[src/rtl/pe_bitserial_ctrl_pkg.sv]
// Shared constants for the bit-serial PE controller: datapath widths, precision codes,
// FSM state type and the precision-to-slice-count helper.
package pe_bitserial_ctrl_pkg;

  localparam int unsigned BITS_ACT           = 8;
  localparam int unsigned BITS_WEIGHT        = 8;
  localparam int unsigned BITS_SIP_DOT_ADDER = BITS_ACT + BITS_WEIGHT;

  localparam logic [1:0] PREC_2B     = 2'd0;
  localparam logic [1:0] PREC_4B     = 2'd1;
  localparam logic [1:0] PREC_8B     = 2'd2;
  localparam logic [1:0] PREC_8B_ALT = 2'd3;

  typedef enum logic [1:0] {StIdle, StIssue, StDrain, StDone} state_e;

  // Index of the last 2-bit slice for a precision code (slice count minus one).
  function automatic logic [1:0] slice_last(input logic [1:0] prec);
    logic [1:0] last;
    case (prec)
      PREC_2B:     last = 2'd0;
      PREC_4B:     last = 2'd1;
      PREC_8B:     last = 2'd3;
      PREC_8B_ALT: last = 2'd3;
      default:     last = 2'd3;
    endcase
    return last;
  endfunction

endpackage

[src/rtl/pe_bitserial_ctrl_psum_acc.sv]
// Shift-accumulate datapath: sign-extends each valid PE partial sum, shifts it by the
// slice weight and adds it into a wrapping accumulator.
module pe_psum_acc #(
  parameter int unsigned ACC_W  = 32,
  parameter int unsigned PSUM_W = 16
) (
  input  logic              CLK,
  input  logic              RESET,
  input  logic              clear,
  input  logic              valid,
  input  logic [3:0]        shift,
  input  logic [PSUM_W-1:0] psum,
  output logic [ACC_W-1:0]  acc
);

  logic [ACC_W-1:0] psum_ext;

  assign psum_ext = {{(ACC_W-PSUM_W){psum[PSUM_W-1]}}, psum};

  always_ff @(posedge CLK or posedge RESET) begin
    if (RESET) begin
      acc <= '0;
    end else if (clear) begin
      acc <= '0;
    end else if (valid) begin
      acc <= acc + (psum_ext << shift);
    end
  end

endmodule

[src/rtl/pe_bitserial_ctrl.sv]
// Sequencer for a 2-bit-slice bit-serial PE: walks weight/activation slices, drives the PE
// select and sign controls, and accumulates the shifted partial sums into one dot product.
// Optional signed-activation support is enabled with `define PE_CTRL_SIGNED_ACT_EN.
module pe_bitserial_ctrl
  import pe_bitserial_ctrl_pkg::*;
#(
  parameter int unsigned ACC_W = 32
) (
  input  logic                          CLK,
  input  logic                          RESET,
  input  logic                          start_valid,
  output logic                          start_ready,
  input  logic [1:0]                    cfg_act_prec,
  input  logic [1:0]                    cfg_wgt_prec,
  input  logic                          cfg_signed_w,
`ifdef PE_CTRL_SIGNED_ACT_EN
  input  logic                          cfg_signed_a,
`endif
  output logic [1:0]                    o_act_sel,
  output logic [1:0]                    o_wgt_sel,
  output logic [1:0]                    o_BF,
  output logic                          o_SignI,
  input  logic [BITS_SIP_DOT_ADDER-1:0] i_psum,
  output logic [ACC_W-1:0]              o_result,
  output logic                          o_result_valid,
  input  logic                          i_result_ready,
  output logic                          o_busy
);

  state_e           state_q;
  logic [1:0]       na_last_q, nw_last_q, na_last_nxt, nw_last_nxt;
  logic             signed_w_q, signed_w_nxt;
  logic             accept, issue_last, issue_nxt;
  logic [1:0]       act_nxt, wgt_nxt;
  logic             psum_vld_q;
  logic [1:0]       act_d1_q, wgt_d1_q;
  logic [3:0]       shift;
  logic [ACC_W-1:0] acc;

  // Next-cycle slice selects; outputs are registered from these so they line up with state.
  always_comb begin
    accept       = (state_q == StIdle) && start_valid;
    issue_last   = (state_q == StIssue) && (o_act_sel == na_last_q) && (o_wgt_sel == nw_last_q);
    issue_nxt    = accept || ((state_q == StIssue) && !issue_last);
    na_last_nxt  = accept ? slice_last(cfg_act_prec) : na_last_q;
    nw_last_nxt  = accept ? slice_last(cfg_wgt_prec) : nw_last_q;
    signed_w_nxt = accept ? cfg_signed_w : signed_w_q;
    act_nxt      = 2'd0;
    wgt_nxt      = 2'd0;
    if ((state_q == StIssue) && !issue_last) begin
      if (o_act_sel == na_last_q) begin
        act_nxt = 2'd0;
        wgt_nxt = o_wgt_sel + 2'd1;
      end else begin
        act_nxt = o_act_sel + 2'd1;
        wgt_nxt = o_wgt_sel;
      end
    end
  end

  always_ff @(posedge CLK or posedge RESET) begin
    if (RESET) begin
      state_q        <= StIdle;
      start_ready    <= 1'b1;
      o_busy         <= 1'b0;
      na_last_q      <= 2'd0;
      nw_last_q      <= 2'd0;
      signed_w_q     <= 1'b0;
      o_act_sel      <= 2'd0;
      o_wgt_sel      <= 2'd0;
      o_BF           <= 2'd0;
      o_result       <= '0;
      o_result_valid <= 1'b0;
    end else begin
      na_last_q  <= na_last_nxt;
      nw_last_q  <= nw_last_nxt;
      signed_w_q <= signed_w_nxt;
      o_act_sel  <= act_nxt;
      o_wgt_sel  <= wgt_nxt;
      o_BF       <= {1'b0, issue_nxt && signed_w_nxt && (wgt_nxt == nw_last_nxt)};
      case (state_q)
        StIdle: begin
          if (accept) begin
            state_q     <= StIssue;
            start_ready <= 1'b0;
            o_busy      <= 1'b1;
          end
        end
        StIssue: begin
          if (issue_last) state_q <= StDrain;
        end
        StDrain: state_q <= StDone;
        StDone: begin
          // First DONE cycle snapshots the accumulator, which saw the last psum in DRAIN.
          if (!o_result_valid) begin
            o_result_valid <= 1'b1;
            o_result       <= acc;
          end else if (i_result_ready) begin
            o_result_valid <= 1'b0;
            state_q        <= StIdle;
            start_ready    <= 1'b1;
            o_busy         <= 1'b0;
          end
        end
        default: state_q <= StIdle;
      endcase
    end
  end

`ifdef PE_CTRL_SIGNED_ACT_EN
  logic signed_a_q, signed_a_nxt, sign_i_q;

  assign signed_a_nxt = accept ? cfg_signed_a : signed_a_q;

  always_ff @(posedge CLK or posedge RESET) begin
    if (RESET) begin
      signed_a_q <= 1'b0;
      sign_i_q   <= 1'b0;
    end else begin
      signed_a_q <= signed_a_nxt;
      sign_i_q   <= issue_nxt && signed_a_nxt && (act_nxt == na_last_nxt);
    end
  end

  assign o_SignI = sign_i_q;
`else
  assign o_SignI = 1'b0;
`endif

  // The PE registers its output, so each psum pairs with the selects of the previous cycle.
  always_ff @(posedge CLK or posedge RESET) begin
    if (RESET) begin
      psum_vld_q <= 1'b0;
      act_d1_q   <= 2'd0;
      wgt_d1_q   <= 2'd0;
    end else begin
      psum_vld_q <= (state_q == StIssue);
      act_d1_q   <= o_act_sel;
      wgt_d1_q   <= o_wgt_sel;
    end
  end

  assign shift = {({1'b0, act_d1_q} + {1'b0, wgt_d1_q}), 1'b0};

  pe_psum_acc #(
    .ACC_W  (ACC_W),
    .PSUM_W (BITS_SIP_DOT_ADDER)
  ) u_psum_acc (
    .CLK   (CLK),
    .RESET (RESET),
    .clear (accept),
    .valid (psum_vld_q),
    .shift (shift),
    .psum  (i_psum),
    .acc   (acc)
  );

endmodule

[config.mk]
export PLATFORM = ihp-sg13g2
export DESIGN_NAME = pe_bitserial_ctrl
export DESIGN_NICKNAME = d
export VERILOG_FILES = /design/src/rtl/pe_bitserial_ctrl_pkg.sv /design/src/rtl/pe_bitserial_ctrl_psum_acc.sv /design/src/rtl/pe_bitserial_ctrl.sv
export SDC_FILE = /design/constraint.sdc
export NUM_CORES = 1
export LEC_CHECK = 0
export ABC_AREA = 1
export BUFFER_PORTS_ARGS = -buffer_cell sg13g2_buf_2
export CORE_ASPECT_RATIO = 1.5
export CORE_MARGIN = 20
export CORE_UTILIZATION = 45
export CTS_BUF_LIST = sg13g2_buf_8
export CTS_CLUSTER_SIZE = 4
export DETAILED_ROUTE_END_ITERATION = 16
export SYNTH_ARGS = -nofsm -noshare
export SYNTH_HDL_FRONTEND = slang
export SYNTH_HIERARCHICAL = 1
export SYNTH_SLANG_ARGS = --single-unit
export TNS_END_PERCENT = 30
[constraint.sdc]
create_clock -name CLK -period 3.9 [get_ports CLK]
set_clock_uncertainty 0.15 [all_clocks]
set_input_delay 0.39 -clock CLK [delete_from_list [all_inputs] [get_ports CLK]]
set_output_delay 0.39 -clock CLK [all_outputs]
set_load 0.02 [all_outputs]
[ihp-sg13g2_excerpts/config.mk]
# From ihp-sg13g2/config.mk (excerpt)
# The design's config.mk overrides what is set with ?=.
export DONT_USE_CELLS += \
sg13g2_lgcp_1 \
sg13g2_sighold \
sg13g2_slgcp_1 \
sg13g2_dfrbp_2
export IO_PLACER_V ?= Metal2
export IO_PLACER_H ?= Metal3
export MIN_ROUTING_LAYER    ?= Metal2
export MAX_ROUTING_LAYER    ?= Metal5
[ihp-sg13g2_excerpts/tech.lef]
# From ihp-sg13g2/lef/sg13g2_tech.lef (excerpt)
LAYER Metal2
  TYPE ROUTING ;
  DIRECTION VERTICAL ;
  PITCH 0.48 ;
  WIDTH 0.20 ;
END Metal2
LAYER Metal3
  TYPE ROUTING ;
  DIRECTION HORIZONTAL ;
  PITCH 0.42 ;
  WIDTH 0.20 ;
END Metal3
LAYER Metal4
  TYPE ROUTING ;
  DIRECTION VERTICAL ;
  PITCH 0.48 ;
  WIDTH 0.20 ;
END Metal4
LAYER Metal5
  TYPE ROUTING ;
  DIRECTION HORIZONTAL ;
  PITCH 0.42 ;
  WIDTH 0.20 ;
END Metal5
# From ihp-sg13g2/lef/sg13g2_stdcell.lef (excerpt)
SITE CoreSite
  CLASS CORE ;
  SIZE 0.48 BY 3.78 ;
END CoreSite
[ihp-sg13g2_excerpts/setRC.tcl]
# From ihp-sg13g2/setRC.tcl (excerpt)
# kohm/um and pF/um, for estimates until the routed wires are extracted.
set_layer_rc -layer Metal2 -resistance 2.53519E-03 -capacitance 1.69121E-04
set_layer_rc -layer Metal3 -resistance 1.54329E-03 -capacitance 1.82832E-04
set_layer_rc -layer Metal4 -resistance 6.31424E-04 -capacitance 1.66454E-04
set_layer_rc -layer Metal5 -resistance 6.84051E-04 -capacitance 8.57431E-05
set_wire_rc -signal -resistance 2.07259E-03 -capacitance 1.73072E-04
set_wire_rc -clock -resistance 2.48603E-03 -capacitance 1.44812E-04
[ihp-sg13g2_excerpts/cells.lib]
/* An excerpt, not the whole library; the values are those that the flow read. It holds, for a
   selection of cell families, the type with the most instances after synthesis of the first run. It
   also covers part of the worst setup path after synthesis of the first run. Some of that path's
   arcs have their delay table, with only the index points near the path's slews and loads. Of an
   arc's conditions, only those that set its delay on the path are kept. Everything else is left
   out. */
/* ihp-sg13g2/lib/sg13g2_stdcell_typ_1p20V_25C.lib */
library (sg13g2_stdcell_typ_1p20V_25C) {
  delay_model : table_lookup;
  capacitive_load_unit (1,pf);
  leakage_power_unit : "1pW";
  time_unit : "1ns";
  voltage_unit : "1V";
  input_threshold_pct_fall : 50;
  input_threshold_pct_rise : 50;
  nom_temperature : 25;
  nom_voltage : 1.2;
  output_threshold_pct_fall : 50;
  output_threshold_pct_rise : 50;
  slew_lower_threshold_pct_fall : 20;
  slew_lower_threshold_pct_rise : 20;
  slew_upper_threshold_pct_fall : 80;
  slew_upper_threshold_pct_rise : 80;
  operating_conditions (sg13g2_stdcell_typ_1p20V_25C) {
    process : 1;
    temperature : 25;
    voltage : 1.2;
  }
  lu_table_template (TIMING_DELAY_7x7ds1) {
    variable_1 : input_net_transition;
    variable_2 : total_output_net_capacitance;
  }
  cell (sg13g2_a21oi_1) {
    area : 9.072;
    pin (Y) {
      direction : "output";
      function : "!((A1*A2)+B1)";
      timing () {
        related_pin : "A1";
        timing_sense : negative_unate;
        timing_type : combinational;
        cell_rise (TIMING_DELAY_7x7ds1) {
          index_1 ("0.0186, 0.0966");
          index_2 ("0.001, 0.0234, 0.039");
          values ( \
            "0.0469102, 0.178703, 0.268736", \
            "0.0726478, 0.211162, 0.301619" \
          );
        }
      }
    }
    pin (A1) {
      direction : "input";
      capacitance : 0.00301392;
    }
    pin (A2) {
      direction : "input";
      capacitance : 0.00304949;
    }
    pin (B1) {
      direction : "input";
      capacitance : 0.00287829;
    }
  }
  cell (sg13g2_buf_1) {
    area : 7.2576;
    pin (X) {
      direction : "output";
      function : "A";
      timing () {
        related_pin : "A";
        timing_sense : positive_unate;
        timing_type : combinational;
        cell_rise (TIMING_DELAY_7x7ds1) {
          index_1 ("0.0186, 0.0966, 0.174");
          index_2 ("0.0234, 0.039, 0.0648");
          values ( \
            "0.115315, 0.158891, 0.230819", \
            "0.149228, 0.192875, 0.26469", \
            "0.170779, 0.214343, 0.286279" \
          );
        }
      }
    }
    pin (A) {
      direction : "input";
      capacitance : 0.00226339;
    }
  }
  cell (sg13g2_dfrbpq_1) {
    area : 48.9888;
    cell_leakage_power : 510.516;
    pin (Q) {
      direction : "output";
      function : "IQ";
      timing () {
        related_pin : "CLK";
        timing_sense : non_unate;
        timing_type : rising_edge;
        cell_rise (TIMING_DELAY_7x7ds1) {
          index_1 ("0.0186, 0.0966");
          index_2 ("0.001, 0.0234");
          values ( \
            "0.156312, 0.221556", \
            "0.193883, 0.259702" \
          );
        }
      }
    }
    pin (CLK) {
      direction : "input";
      capacitance : 0.00276968;
    }
    pin (D) {
      direction : "input";
      capacitance : 0.00141962;
    }
    pin (RESET_B) {
      direction : "input";
      capacitance : 0.00508666;
    }
    ff (IQ,IQN) {
      clear : "RESET_B'";
      clocked_on : "CLK";
      next_state : "D";
    }
  }
  cell (sg13g2_nand2_1) {
    area : 7.2576;
    cell_leakage_power : 81.2456;
    pin (Y) {
      direction : "output";
      function : "!(A*B)";
    }
    pin (A) {
      direction : "input";
      capacitance : 0.00288593;
    }
    pin (B) {
      direction : "input";
      capacitance : 0.00297812;
    }
  }
  cell (sg13g2_nand3_1) {
    area : 9.072;
    pin (Y) {
      direction : "output";
      function : "!(A*B*C)";
      timing () {
        related_pin : "A";
        timing_sense : negative_unate;
        timing_type : combinational;
        cell_rise (TIMING_DELAY_7x7ds1) {
          index_1 ("0.0186, 0.0966, 0.174");
          index_2 ("0.001, 0.0234");
          values ( \
            "0.0256186, 0.0893872", \
            "0.0492942, 0.132368", \
            "0.0610425, 0.166523" \
          );
        }
      }
    }
    pin (A) {
      direction : "input";
      capacitance : 0.00287977;
    }
    pin (B) {
      direction : "input";
      capacitance : 0.00300949;
    }
    pin (C) {
      direction : "input";
      capacitance : 0.00297917;
    }
  }
  cell (sg13g2_nor2_2) {
    area : 10.8864;
    pin (Y) {
      direction : "output";
      function : "!(A+B)";
      timing () {
        related_pin : "A";
        timing_sense : negative_unate;
        timing_type : combinational;
        cell_fall (TIMING_DELAY_7x7ds1) {
          index_1 ("0.0186, 0.0966");
          index_2 ("0.001, 0.0234");
          values ( \
            "0.0236448, 0.0508169", \
            "0.0488899, 0.091966" \
          );
        }
      }
    }
    pin (A) {
      direction : "input";
      capacitance : 0.00580332;
    }
    pin (B) {
      direction : "input";
      capacitance : 0.00560432;
    }
  }
  cell (sg13g2_o21ai_1) {
    area : 9.072;
    cell_leakage_power : 126.64;
    pin (Y) {
      direction : "output";
      function : "!((A1+A2)*B1)";
      timing () {
        related_pin : "B1";
        timing_sense : negative_unate;
        timing_type : combinational;
        when : "(!A1 * A2)";
        cell_fall (TIMING_DELAY_7x7ds1) {
          index_1 ("0.0186, 0.0966");
          index_2 ("0.001, 0.0234");
          values ( \
            "0.0305325, 0.125421", \
            "0.0513187, 0.164905" \
          );
        }
      }
    }
    pin (A1) {
      direction : "input";
      capacitance : 0.00337155;
    }
    pin (A2) {
      direction : "input";
      capacitance : 0.0033406;
    }
    pin (B1) {
      direction : "input";
      capacitance : 0.00320963;
    }
  }
  cell (sg13g2_xor2_1) {
    area : 14.5152;
    pin (X) {
      direction : "output";
      function : "(A^B)";
      timing () {
        related_pin : "A";
        timing_sense : positive_unate;
        timing_type : combinational;
        when : "!B";
        cell_rise (TIMING_DELAY_7x7ds1) {
          index_1 ("0.0186, 0.0966");
          index_2 ("0.001, 0.0234");
          values ( \
            "0.0718354, 0.20564", \
            "0.108702, 0.241829" \
          );
        }
      }
    }
    pin (A) {
      direction : "input";
      capacitance : 0.00574527;
    }
    pin (B) {
      direction : "input";
      capacitance : 0.00513561;
    }
  }
}
After elaboration in Yosys (flattened, before gate mapping)
Index checks and enable logic that the tools add are counted.

word-level totals
  register bits after elaboration = 84
  bits of input ports = 25
  output and inout bits = 42
  logic and storage cells = 80

cells by class
  add/sub/neg operators = 4
  eq/ne operators = 16
  shifts and indexed selects = 1
  muxes and demuxes = 25
  bitwise logic cells = 1
  reduce and logical (&&, ||, !) cells = 18

operators by type and width
  operator             count
  $mux 32              2
  $add 32x32->32       1
  $shl 32x4->32        1
  $mux 2               9
  $eq 2x2->1 const B   6
  $pmux 2 s3           2
  $mux 1               9
  $ne 2x2->1 const B   4
  $pmux 2 s4           1
  $reduce_and 4->1     2
  $eq 2x1->1 const B   3
  $eq 2x2->1           3
  $logic_and 1x1->1    6
  $logic_not 2->1      3
  $add 2x1->2 const B  2
  $pmux 1 s2           2
  $reduce_bool 2->1    2
  $reduce_or 2->1      2
  $add 2x2->3          1
  $reduce_and 2->1     1
  $logic_not 1->1      1
  $logic_or 1x1->1     1
  $not 1->1            1

Depth between registers and ports, before layout
Gate-level depths: netlist of the first run.

  depth in word-level cells = 8
  mapped depth = 45
  gate-level depth less buffers = 44

Hierarchy
Netlist of the first run, hierarchy kept.

modules (own cells, without submodules)
  module             times used  cells each  area an instance (um2)  seq. area each (um2)
  pe_psum_acc        1           537         6032.8                  1567.6
  pe_bitserial_ctrl  1           171         3931.8                  2547.4

Worst setup path after synthesis of the first run
OpenSTA, ideal clock, no wires.

  kind = register to register
  from = register act_d1_q[1]
  to = register u_psum_acc.acc[30]
  library setup time = 0.118 ns
  arrival time = 2.734 ns
  required time = 3.632 ns
  slack = 0.898 ns
  stages on the path, launching flop included = 44
  period minus slack after synthesis = 3.002 ns
  cells stage by stage = dfrbpq_1 > xor2_1 > xnor2_1 > inv_1 > buf_1 > nor2b_1 > nand3_1 > nand2_2 > nor2_2 > nor2b_2 > nand2_2 > nand3_1 > nand2_2 > nand2_2 > nand2_2 > nand2_2 > nand2_2 > nand2_2 > (+8 left out) > nand2_2 > nand2_2 > nand2_2 > nand2_2 > nand2_1 > nand2_1 > nand2_2 > nand2_2 > nand2_2 > nand2_1 > nand2_1 > nand2_2 > nand3_1 > nand2_2 > nand2_1 > a21oi_1 > o21ai_1 > nand2_1

on the way
  word-level cells in the longest chain between the ends = 5

ends and longest elaborated chain
  item                      RTL line                          text
  start: declaration        pe_bitserial_ctrl.sv:36           logic [1:0] act_d1_q, wgt_d1_q;
  start signal: assignment  pe_bitserial_ctrl.sv:138          act_d1_q <= o_act_sel;
  $add 2x2->3               pe_bitserial_ctrl.sv:143          assign shift = {({1'b0, act_d1_q} + {1'b0, wgt_d1_q}), 1'b0};
  via shift[2]              pe_bitserial_ctrl.sv:37           logic [3:0] shift;
  $shl 32x4->32             pe_bitserial_ctrl_psum_acc.sv:26  acc <= acc + (psum_ext << shift);
  $add 32x32->32            pe_bitserial_ctrl_psum_acc.sv:26
  $mux 32                   pe_bitserial_ctrl_psum_acc.sv:25  end else if (valid) begin
  $mux 32                   pe_bitserial_ctrl_psum_acc.sv:23  end else if (clear) begin
  end signal: assignment    pe_bitserial_ctrl_psum_acc.sv:26
  end: declaration          pe_bitserial_ctrl_psum_acc.sv:13  output logic [ACC_W-1:0] acc

The timed path passes the listed nets, and every way through them passes these cells. The select of a mux whose other input is x is not followed.
A chain may end at the register's enable or synchronous reset.

Worst setup path after layout of the first run
  from = register act_d1_q[1]
  to = register u_psum_acc.acc[27]

Same word-level chain as after synthesis.

Use of the excerpt's cells after synthesis of the first run
instances and area
  cell type         count  area of all instances (um2)
  nand2_1           116    841.9
  dfrbpq_1          84     4115.1
  o21ai_1           74     671.3
  a21oi_1           57     517.1
  nand3_1           39     353.8
  buf_1             13     94.3
  xor2_1            9      130.6
  nor2_2            4      43.5
  other types (27)  312    3196.9
  total             708    9964.6

Cell delays on the worst setup path before layout of the first run
OpenSTA, ideal clock, no wires.

launch
  kind = register to register
  launch clock arrival = 0.0000 ns

arc by arc
  cell type       timing arc  transitions   input transition (ns)  output load (pF)  cell delay (ns)
  dfrbpq_1        CLK -> Q    rise -> rise  0.0000                 0.0087            0.1698
  xor2_1          A -> X      rise -> rise  0.0469                 0.0080            0.1271
  xnor2_1         B -> Y      rise -> fall  0.0954                 0.0138            0.1274
  inv_1           A -> Y      fall -> rise  0.1012                 0.0054            0.0579
  buf_1           A -> X      rise -> rise  0.0460                 0.0296            0.1446
  nor2b_1         B_N -> Y    rise -> rise  0.1288                 0.0029            0.1257
  nand3_1         A -> Y      rise -> fall  0.0482                 0.0081            0.0984
  nand2_2         A -> Y      fall -> rise  0.0943                 0.0088            0.0538
  nor2_2          A -> Y      rise -> fall  0.0426                 0.0077            0.0410
  nor2b_2         A -> Y      fall -> rise  0.0282                 0.0122            0.0670
  nand2_2         A -> Y      rise -> fall  0.0690                 0.0059            0.0534
  nand3_1         A -> Y      fall -> rise  0.0393                 0.0086            0.0553
  (+20 left out)  --          --            --                     --                --
  nand2_2         A -> Y      rise -> fall  0.0393                 0.0106            0.0554
  nand2_2         A -> Y      fall -> rise  0.0490                 0.0057            0.0354
  nand2_2         A -> Y      rise -> fall  0.0284                 0.0079            0.0459
  nand2_1         A -> Y      fall -> rise  0.0415                 0.0029            0.0350
  nand2_1         A -> Y      rise -> fall  0.0275                 0.0106            0.0737
  nand2_2         A -> Y      fall -> rise  0.0735                 0.0058            0.0423
  nand3_1         A -> Y      rise -> fall  0.0329                 0.0084            0.0944
  nand2_2         A -> Y      fall -> rise  0.0976                 0.0117            0.0603
  nand2_1         A -> Y      rise -> fall  0.0484                 0.0063            0.0629
  a21oi_1         A1 -> Y     fall -> rise  0.0528                 0.0033            0.0720
  o21ai_1         B1 -> Y     rise -> fall  0.0685                 0.0028            0.0526
  nand2_1         A -> Y      fall -> rise  0.0399                 0.0014            0.0297

end of the path
  arrival time = 2.7336 ns
  required time = 3.6317 ns
  slack = 0.8981 ns

==> out/metrics.csv, run 1 <==
metric,value,unit
total core area,21500,µm²
vias in the first global route,4627,
Setup CP Type,reg -> reg,
std cell rows,47,
routed vias,4876,
Tmin final,3.46,ns
Critical Path AT,3.43,ns
leak pwr,706,nW
DRT iter0 DRCs,243,
CTS Buf Count,17,
grt total ovfl,0,
total die area,35900,µm²
measured slew at the worst slew-check pin,0.326,ns
Metal4 wire len,887,µm
failing checks,fanout limit,
Vias/cell,5.95,
Net Sw Frac,37.1,%
filler instances,1286,
Hold WS,0.114,ns
non-filler instance count after layout,819,
Synth Cell Area,9960,µm²
post-synthesis sequential area ratio,41.3,%
Worst setup EP type,flop,
width of the die,162,µm
"Clk Latency, worst-skew pair",0.23,ns
crit start category,flop,
TritonCTS clock tree,built,
initial antenna violation count,0,
# diodes,0,
Yosys warning total,4,
DR DRC count,0,
sequential cell fraction of total power,39.9,%
"commonest non-fill, non-tap cell in the layout",nand2_1,
number of top-level pins,67,
hold wc startpoint,o_act_sel[1],
Max Clock Freq,0.289,GHz
leading area contributor after synthesis,dfrbpq_1,
placed insts,786,
sw power,1.71,mW
Final Hold Viols,0,
pins over their fanout limit,1,
starting density of the core,46.4,%
DRT Metal2 WL,10300,µm
Pins Over Slew Limit,0,
Clock Tree Buf Depth,2,
routability congestion estimate from global placement,0.533,
routed len/inst,23.2,µm
total wire length,19000,µm
Worst R2R Path Depth,40,
slew margin rel.,87.0,%
unrepaired setup endpoints after global routing,false,
cts repair resizes,0,
VDD IR max,6.13,mV
Synth-to-Final Area Change,10.6,%
Final Util,51.3,%
"CTS clk-pin slew, worst paths",0.03,ns
Worst Hold Class,reg -> reg,
layout cell share with drive strength beyond 1,17.8,%
Crit path top cell by count,nand2_2,
slowest CP cell,dfrbpq_1,
All-Layer GR Usage,7.32,%
top-area cell type share of the netlist area,41.3,%
"Primary FF master, synth",dfrbpq_1,
Metal3 wire len,7810,µm
die height,222,µm
Critical Path Max Stage Delay,0.19,ns
"Req. time, crit path",3.87,ns
CTS root buffer,buf_8,
HPWL after detailed placement,15300,µm
Hold Path Cell Cnt,0,
P per Cell Area,419,nW/µm²
setup TNS,0,ns
RR Startpoint,act_d1_q[1],
largest net degree at the start of global routing,23,
Worst Path Max Fanout,8,
FF-to-FF End,u_psum_acc/acc[27],
most frequent cells in the layout,"116 x nand2_1, 84 x dfrbpq_1, 77 x inv_1",
syn_area_per_cell,14.1,µm²
synth unique cells,35,
first-pass GRT wire length,29700,µm
Pint,2.90,mW
run status,"finished, violations left",
period utilization,88.7,%
Clock Sinks,84,
Synth Instances,708,
combinational share of power,47.8,%
DRT Pass-1 Iters,5,
hold endpoint,act_d1_q[1],
Post-DRT Antenna Nets,0,
number of I/O port buffers,64,
Yosys reg bits,84,
H-tree Lvls,4,
footprint of the multi-input gates,5090,µm²
"top cells by area, synth","dfrbpq_1 41%, nand2_1 8.4%, o21ai_1 6.7%",
final setup fails,0,
R2R setup slack,0.44,ns
max cap viols,0,
Reg area,4120,µm²
Tapcells,0,
final net count,834,
Clk pwr share,12.2,%
## state kept, by name, summed over array words and instances (netlist names)
signal	cells
nw_last_q	2
state_q	2
o_result_valid	1
act_d1_q	2
o_act_sel	2
o_wgt_sel	2
wgt_d1_q	2
psum_vld_q	1
o_busy	1
o_BF	1
o_result	32
na_last_q	2
start_ready	1
u_psum_acc/acc	32
signed_w_q	1
## cells by family (layout without fill, tap and decap cells)
| kind of cell | Yosys count | after routing | synth area share, % |
|---|---|---|---|
| AND/OR/NAND/NOR | 331 | 331 | 28.6 |
| AO/OA/AOI/OAI | 142 | 142 | 13.3 |
| buffers and inverters | 95 | 203 | 7.50 |
| flip-flops | 84 | 84 | 41.3 |
| multiplexers | 34 | 34 | 6.19 |
| XOR/XNOR | 21 | 21 | 3.06 |
| other | 1 | 4 | 0.0728 |
## worst max-delay path by stage
| stage | start | end | cells past startpoint |
|---|---|---|---|
| detailed placement | act_d1_q[0] | u_psum_acc/acc[27] | 39 |
| global placement | act_d1_q[0] | u_psum_acc/acc[27] | 39 |
| floorplan | act_d1_q[1] | u_psum_acc/acc[30] | 43 |
| finish | act_d1_q[1] | u_psum_acc/acc[27] | 40 |
| global route | act_d1_q[1] | u_psum_acc/acc[27] | 40 |
| CTS | act_d1_q[0] | u_psum_acc/acc[27] | 39 |
## routing by layer
metal	up-vias	part of all wire, %	track usage, %
Metal3	158	41	10.7
Metal2	2136	54	19.7
Metal5	-	0	0
Metal4	0	4.7	0
Metal1	2582	-	-
## area by class of cell
type                       count  area share (%)
sequential                    84            37.4
clock inverter                12           0.593
tie                            4           0.264
timing repair buffer         104            8.05
inverter                      70            3.85
clock buffer                  17            3.64
multi-input combinational    528            46.2
## Yosys cell counts, drive strengths merged (8+ instances only)
master  instances
nand2         162
dfrbpq         84
o21ai          74
inv            70
a21oi          58
nor2           57
nand3          39
mux2           34
buf            25
nand2b         25
nor2b          22
xnor2          12
xor2            9
a21o            8
## worst max-delay path, delay by kind of cell, from the launching register on
family	cells	cell delay (ns)
compound gates	1	0.07
simple gates	35	2.43
buf+inv	2	0.19
xor+xnor	2	0.30
flops	1	0.19
## power by group through the flow
stage               Clock (mW)  Combinational [mW]  Sequential, mW
finish                   0.565                2.21            1.84
global route             0.616                2.45            1.88
detailed placement           0                2.18            1.86
global placement             0                2.12            1.85
floorplan                    0                1.63            1.91
CTS                      0.576                2.19            1.85
## repair_timing
action / CTS / global route
hold buffers: 0 / 0
endpoints found under the hold margin: 0 / 0
setup endpoints to repair: 0 / 2
setup buffers: 0 / 4
## stage by stage
step | instance area [µm²] | worst slack [ns] | power, mW
after floorplan | 9990 | 0.898 | 3.54
after global routing | 11000 | 0.122 | 4.95
after detailed placement | 10500 | 0.341 | 4.04
after CTS | 11000 | 0.313 | 4.62
final | 11000 | 0.440 | 4.61
after global placement | 10500 | 0.415 | 3.97
Power figures use the tool's default switching activity.
==> run 2, diff against run 1 <==
Settings changed: CTS_CLUSTER_DIAMETER set to 40.
Clock period 3.9 ns to 3.3 ns, I/O delays scaled along.
==> out/metrics.csv, run 2 (synthesis gave the netlist of run 1 again) <==
metric,value,unit
run status,"finished, violations left",
failing checks,"fanout limit, setup timing",
P per Cell Area,509,nW/µm²
Clock Sinks,84,
Metal3 wire len,8490,µm
Tmin final,3.61,ns
DP Area,10600,µm²
period utilization,109,%
max cap viols,0,
leak pwr,674,nW
number of I/O port buffers,64,
total core area,21500,µm²
Final Hold Viols,0,
routed vias,5398,
Clock Tree Buf Depth,2,
CTS Buf Count,17,
Final Cell Area,11700,µm²
Critical Path AT,3.56,ns
vias in the first global route,4713,
Worst R2R Path Depth,39,
Critical Path Max Stage Delay,0.19,ns
Setup CP Type,reg -> reg,
number of top-level pins,67,
Synth-to-Final Area Change,17.3,%
total power draw,5.95,mW
Tapcells,0,
measured slew at the worst slew-check pin,0.304,ns
total die area,35900,µm²
Crit path top cell by count,buf_1,
slew margin rel.,87.9,%
pins over their fanout limit,1,
crit start category,flop,
setup TNS,-0.621,ns
Hold Path Cell Cnt,3,
grt total ovfl,0,
routability congestion estimate from global placement,0.535,
final net count,919,
H-tree Lvls,4,
biggest regs,"o_result (32), u_psum_acc/acc (32)",
Worst setup EP type,flop,
DRT Metal2 WL,10900,µm
Metal4 wire len,1720,µm
Pins Over Slew Limit,0,
most frequent cells in the layout,"122 x buf_1, 108 x nand2_1, 83 x dfrbpq_1",
starting density of the core,46.4,%
Worst Hold Class,in -> reg,
total wire length,21100,µm
first-pass GRT wire length,30300,µm
routed len/inst,23.4,µm
footprint of the multi-input gates,5140,µm²
final setup fails,7,
DRT Pass-1 Iters,5,
Post-DRT Antenna Nets,0,
TritonCTS clock tree,built,
width of the die,162,µm
Hold WS,0.114,ns
All-Layer GR Usage,7.43,%
std cell rows,47,
Vias/cell,5.97,
HPWL after detailed placement,15600,µm
CTS root buffer,buf_8,
"Clk Latency, worst-skew pair",0.24,ns
# diodes,0,
initial antenna violation count,0,
PnR worst setup slack,-0.313,ns
DR DRC count,0,
placed insts,792,
Max Clock Freq,0.277,GHz
filler instances,1247,
VDD IR max,9.31,mV
"CTS clk-pin slew, worst paths",0.04,ns
"Req. time, crit path",3.24,ns
Worst Path Max Fanout,5,
non-filler instance count after layout,904,
Reg area,4120,µm²
slowest CP cell,dfrbpq_1,
DRT iter0 DRCs,332,
unrepaired setup endpoints after global routing,true,
largest net degree at the start of global routing,23,
die height,222,µm
layout cell share with drive strength beyond 1,17.8,%
"commonest non-fill, non-tap cell in the layout",buf_1,
[run 2: cell count changes in the layout (fill, tap and decap cells not counted), sizes merged]
cell | before | now
buf | 121 | 206
[run 2: layout make-up]
class                           count  area share [%]
Tie cell                            4           0.248
Sequential cell                    84            35.2
Clock inverter                     12           0.559
Inverter                           70            3.65
Multi-Input combinational cell    528            44.0
Clock buffer                       17            3.43
Timing Repair Buffer              189            12.9
[run 2: final timing paths]
| kind | startpoint | end | slack [ns] |
|---|---|---|---|
| min | cfg_act_prec[0] | na_last_q[0] | 0.11 |
| max in group asynchronous | RESET | na_last_q[1] | 2.18 |
| max | act_d1_q[1] | u_psum_acc/acc[5] | -0.31 |
| max reg2reg | act_d1_q[1] | u_psum_acc/acc[5] | -0.31 |
| min reg2reg | o_act_sel[1] | act_d1_q[1] | 0.12 |
| min in group asynchronous | RESET | o_result[24] | 0.24 |
[run 2: repair_timing]
action | CTS | global route
hold endpoints to repair | 0 | 0
setup endpoints to repair | 4 | 9
resized for setup | 2 | 13
pin swaps | 1 | 10
setup buffers | 3 | 80
hold buffers | 0 | 0
[run 2: layer usage]
layer,GRT usage [%],vias up,share of wire [%]
Metal5,0,-,0
Metal1,-,2740,-
Metal2,19.5,2403,52
Metal3,11.0,255,40
Metal4,0.423,0,8.2
[run 2: worst max-delay path: cells and delay by family (launching register included)]
family | cells | cell delay [ns]
buffers and inverters | 27 | 1.97
AND/OR/NAND/NOR | 8 | 0.69
flip-flops | 1 | 0.19
XOR/XNOR | 2 | 0.30
AO/OA/AOI/OAI | 2 | 0.19
[run 2: metrics by stage]
step                setup WS (ns)  util (%)
floorplan                   0.298         -
global placement           0.0697      49.2
detailed placement        -0.0667      49.2
CTS                       0.00828      51.5
global route               -0.523      54.4
finish                     -0.313      54.4
[run 2: report_power, final]
| group | switching (mW) | total [mW] | internal [mW] |
|---|---|---|---|
| logic | 1.81 | 3.10 | 1.29 |
| clock network | 0.286 | 0.673 | 0.386 |
| registers | 0.181 | 2.18 | 2.00 |
==> run 3, diff against run 2 <==
Settings changed: ABC_AREA 1 to not set, RECOVER_POWER set to 100, SLEW_MARGIN set to 20.
==> out/metrics.csv, run 3 <==
metric,value,unit
Worst Hold Class,reg -> reg,
Metal4 wire len,930,µm
HPWL after detailed placement,16500,µm
leak pwr,702,nW
initial antenna violation count,0,
total die area,37500,µm²
FF-to-FF End,u_psum_acc/acc[31],
unrepaired setup endpoints after global routing,true,
"Clk Latency, worst-skew pair",0.23,ns
"Req. time, crit path",3.26,ns
most frequent cells in the layout,"167 x buf_1, 81 x dfrbpq_1, 71 x nor2_1",
max cap viols,0,
R2R setup slack,-0.14,ns
CTS Buf Count,17,
grt total ovfl,0,
post-synthesis sequential area ratio,39.0,%
Vias/cell,6.19,
Net Sw Frac,34.5,%
largest net degree at the start of global routing,25,
starting density of the core,46.6,%
filler instances,1291,
biggest regs,"o_result (32), u_psum_acc/acc (32)",
RR Startpoint,wgt_d1_q[0],
"Primary FF master, synth",dfrbpq_1,
routability congestion estimate from global placement,0.519,
width of the die,165,µm
period utilization,104,%
VDD IR max,6.94,mV
Synth Instances,644,
CTS root buffer,buf_8,
Yosys warning total,4,
DRT iter0 DRCs,371,
setup TNS,-0.577,ns
Yosys reg bits,84,
sequential cell fraction of total power,38.2,%
PnR worst setup slack,-0.141,ns
Synth-to-Final Area Change,17.6,%
crit start category,flop,
number of top-level pins,67,
die height,228,µm
final net count,861,
Final Util,54.8,%
Hold Path Cell Cnt,0,
Worst setup EP type,flop,
# diodes,0,
Worst Path Max Fanout,7,
Hold WS,0.103,ns
All-Layer GR Usage,7.82,%
syn_area_per_cell,16.4,µm²
hold wc startpoint,o_act_sel[1],
leading area contributor after synthesis,dfrbpq_1,
hold buffer count at cts,0,
H-tree Lvls,4,
Synth Cell Area,10500,µm²
total wire length,21100,µm
routed len/inst,24.9,µm
Max Clock Freq,0.291,GHz
"top cells by area, synth","dfrbpq_1 39%, mux2_1 9.5%, mux4_1 6.5%",
routed vias,5240,
P per Cell Area,483,nW/µm²
top-area cell type share of the netlist area,39.0,%
"CTS clk-pin slew, worst paths",0.03,ns
total core area,22600,µm²
Setup CP Type,reg -> reg,
Tmin final,3.44,ns
first-pass GRT wire length,33500,µm
DRT Pass-1 Iters,4,
"commonest non-fill, non-tap cell in the layout",buf_1,
combinational share of power,50.7,%
layout cell share with drive strength beyond 1,10.6,%
final setup fails,6,
vias in the first global route,5133,
DR DRC count,0,
TritonCTS clock tree,built,
Worst R2R Path Depth,26,
Tapcells,0,
std cell rows,48,
hold endpoint,act_d1_q[1],
Pint,3.92,mW
Clock Sinks,84,
Pins Over Slew Limit,0,
most frequent cells after synthesis,"84 x dfrbpq_1, 72 x nor2_1, 59 x nand2_1",
Critical Path AT,3.40,ns
DRT Metal2 WL,11800,µm
pins over their fanout limit,1,
synth unique cells,38,
Clk pwr share,11.1,%
Clock Tree Buf Depth,2,
number of I/O port buffers,64,
Metal3 wire len,8290,µm
"count leader, synth",dfrbpq_1,
sw power,2.07,mW
worst slack at placement,-0.174,ns
measured slew at the worst slew-check pin,0.471,ns
slew margin rel.,81.2,%
Post-DRT Antenna Nets,0,
failing checks,"fanout limit, setup timing",
Final Hold Viols,0,
run status,"finished, violations left",
-- run 3: cell count changes after synthesis, moves of 18 or more --
cell,change
xor2_1,+19
nand2_1,-57
nand3_1,-18
mux2_1,+21
nor2_1,+19
nand2_2,-46
a21oi_1,-22
xnor2_1,+20
mux4_1,+18
inv_1,-32
o21ai_1,-44
-- run 3: kinds of logic after synthesis --
family | Yosys count | share of synthesized area (%)
DFF | 84 | 39.0
AOI/OAI and AO/OA | 95 | 9.20
and+or+nand+nor | 261 | 21.7
buffers and inverters | 66 | 5.06
other | 1 | 0.0688
xor gates and xnor gates | 60 | 8.26
muxes | 77 | 16.7
-- run 3: metal layers --
metal	track usage (%)	part of all wire [%]	vias to the layer above
Metal1	-	-	2696
Metal2	21.1	56	2383
Metal3	11.1	39	154
Metal4	0.0713	4.4	7
Metal5	0	0.18	-
-- run 3: area by class of cell --
cell class	instances	area, µm²	area share [%]
clock buffers	17	401	3.23
clock inverters	12	65.3	0.526
inverters	33	181	1.46
multi-input cells	493	6000	48.4
flip-flops and latches	84	4120	33.2
tie cells	3	21.8	0.175
repair buffers	204	1610	13.0
-- run 3: worst max-delay path, stage by stage (launching register included) --
cell and delay, ns:
dfrbpq_2 0.19, xor2_1 0.15, buf_8 0.12, buf_1 0.09
mux2_1 0.18, mux4_1 0.19, and2_2 0.11, nand2_1 0.05
a22oi_1 0.07, a21o_1 0.13, or4_1 0.25, a21oi_2 0.10
o21ai_1 0.10, buf_1 0.09, or2_1 0.11, a21o_2 0.15
a221oi_1 0.14, buf_2 0.13, nor4_2 0.07, nor4_2 0.20
nor3_2 0.08, buf_8 0.09, buf_1 0.06, nand4_1 0.05
nand4_1 0.12, xnor2_1 0.12, nor2_1 0.05
-- run 3: per-stage QoR --
step / power (mW) / cells / area, µm²
finish: 5.99 / 846 / 12400
CTS: 5.97 / 837 / 12300
detailed placement: 5.14 / 783 / 11600
floorplan: 4.33 / 646 / 10600
global placement: 5.04 / 783 / 11600
global route: 6.42 / 846 / 12400
-- run 3: worst max-delay path by stage --
stage	from	endpoint	depth (start not counted)
detailed placement	act_d1_q[1]	u_psum_acc/acc[30]	22
finish	wgt_d1_q[0]	u_psum_acc/acc[31]	26
global placement	act_d1_q[1]	u_psum_acc/acc[30]	22
global route	wgt_d1_q[1]	u_psum_acc/acc[30]	25
CTS	wgt_d1_q[0]	u_psum_acc/acc[30]	23
floorplan	act_d1_q[1]	u_psum_acc/acc[28]	22
-- run 3: repair_timing --
item                       4_1_cts  5_1_grt
setup buffers                   25       12
gates resized for setup         10       16
setup endpoints to repair        4        9
pin swaps                       12       25
-- run 3: power by group through the flow --
stage | combinational [mW] | sequential, mW | clock (mW)
3_5_place_dp | 2.83 | 2.30 | 0
2_1_floorplan | 2.01 | 2.32 | 0
4_1_cts | 2.99 | 2.29 | 0.680
6_report | 3.04 | 2.29 | 0.664
3_3_place_gp | 2.75 | 2.29 | 0
5_1_grt | 3.35 | 2.34 | 0.726
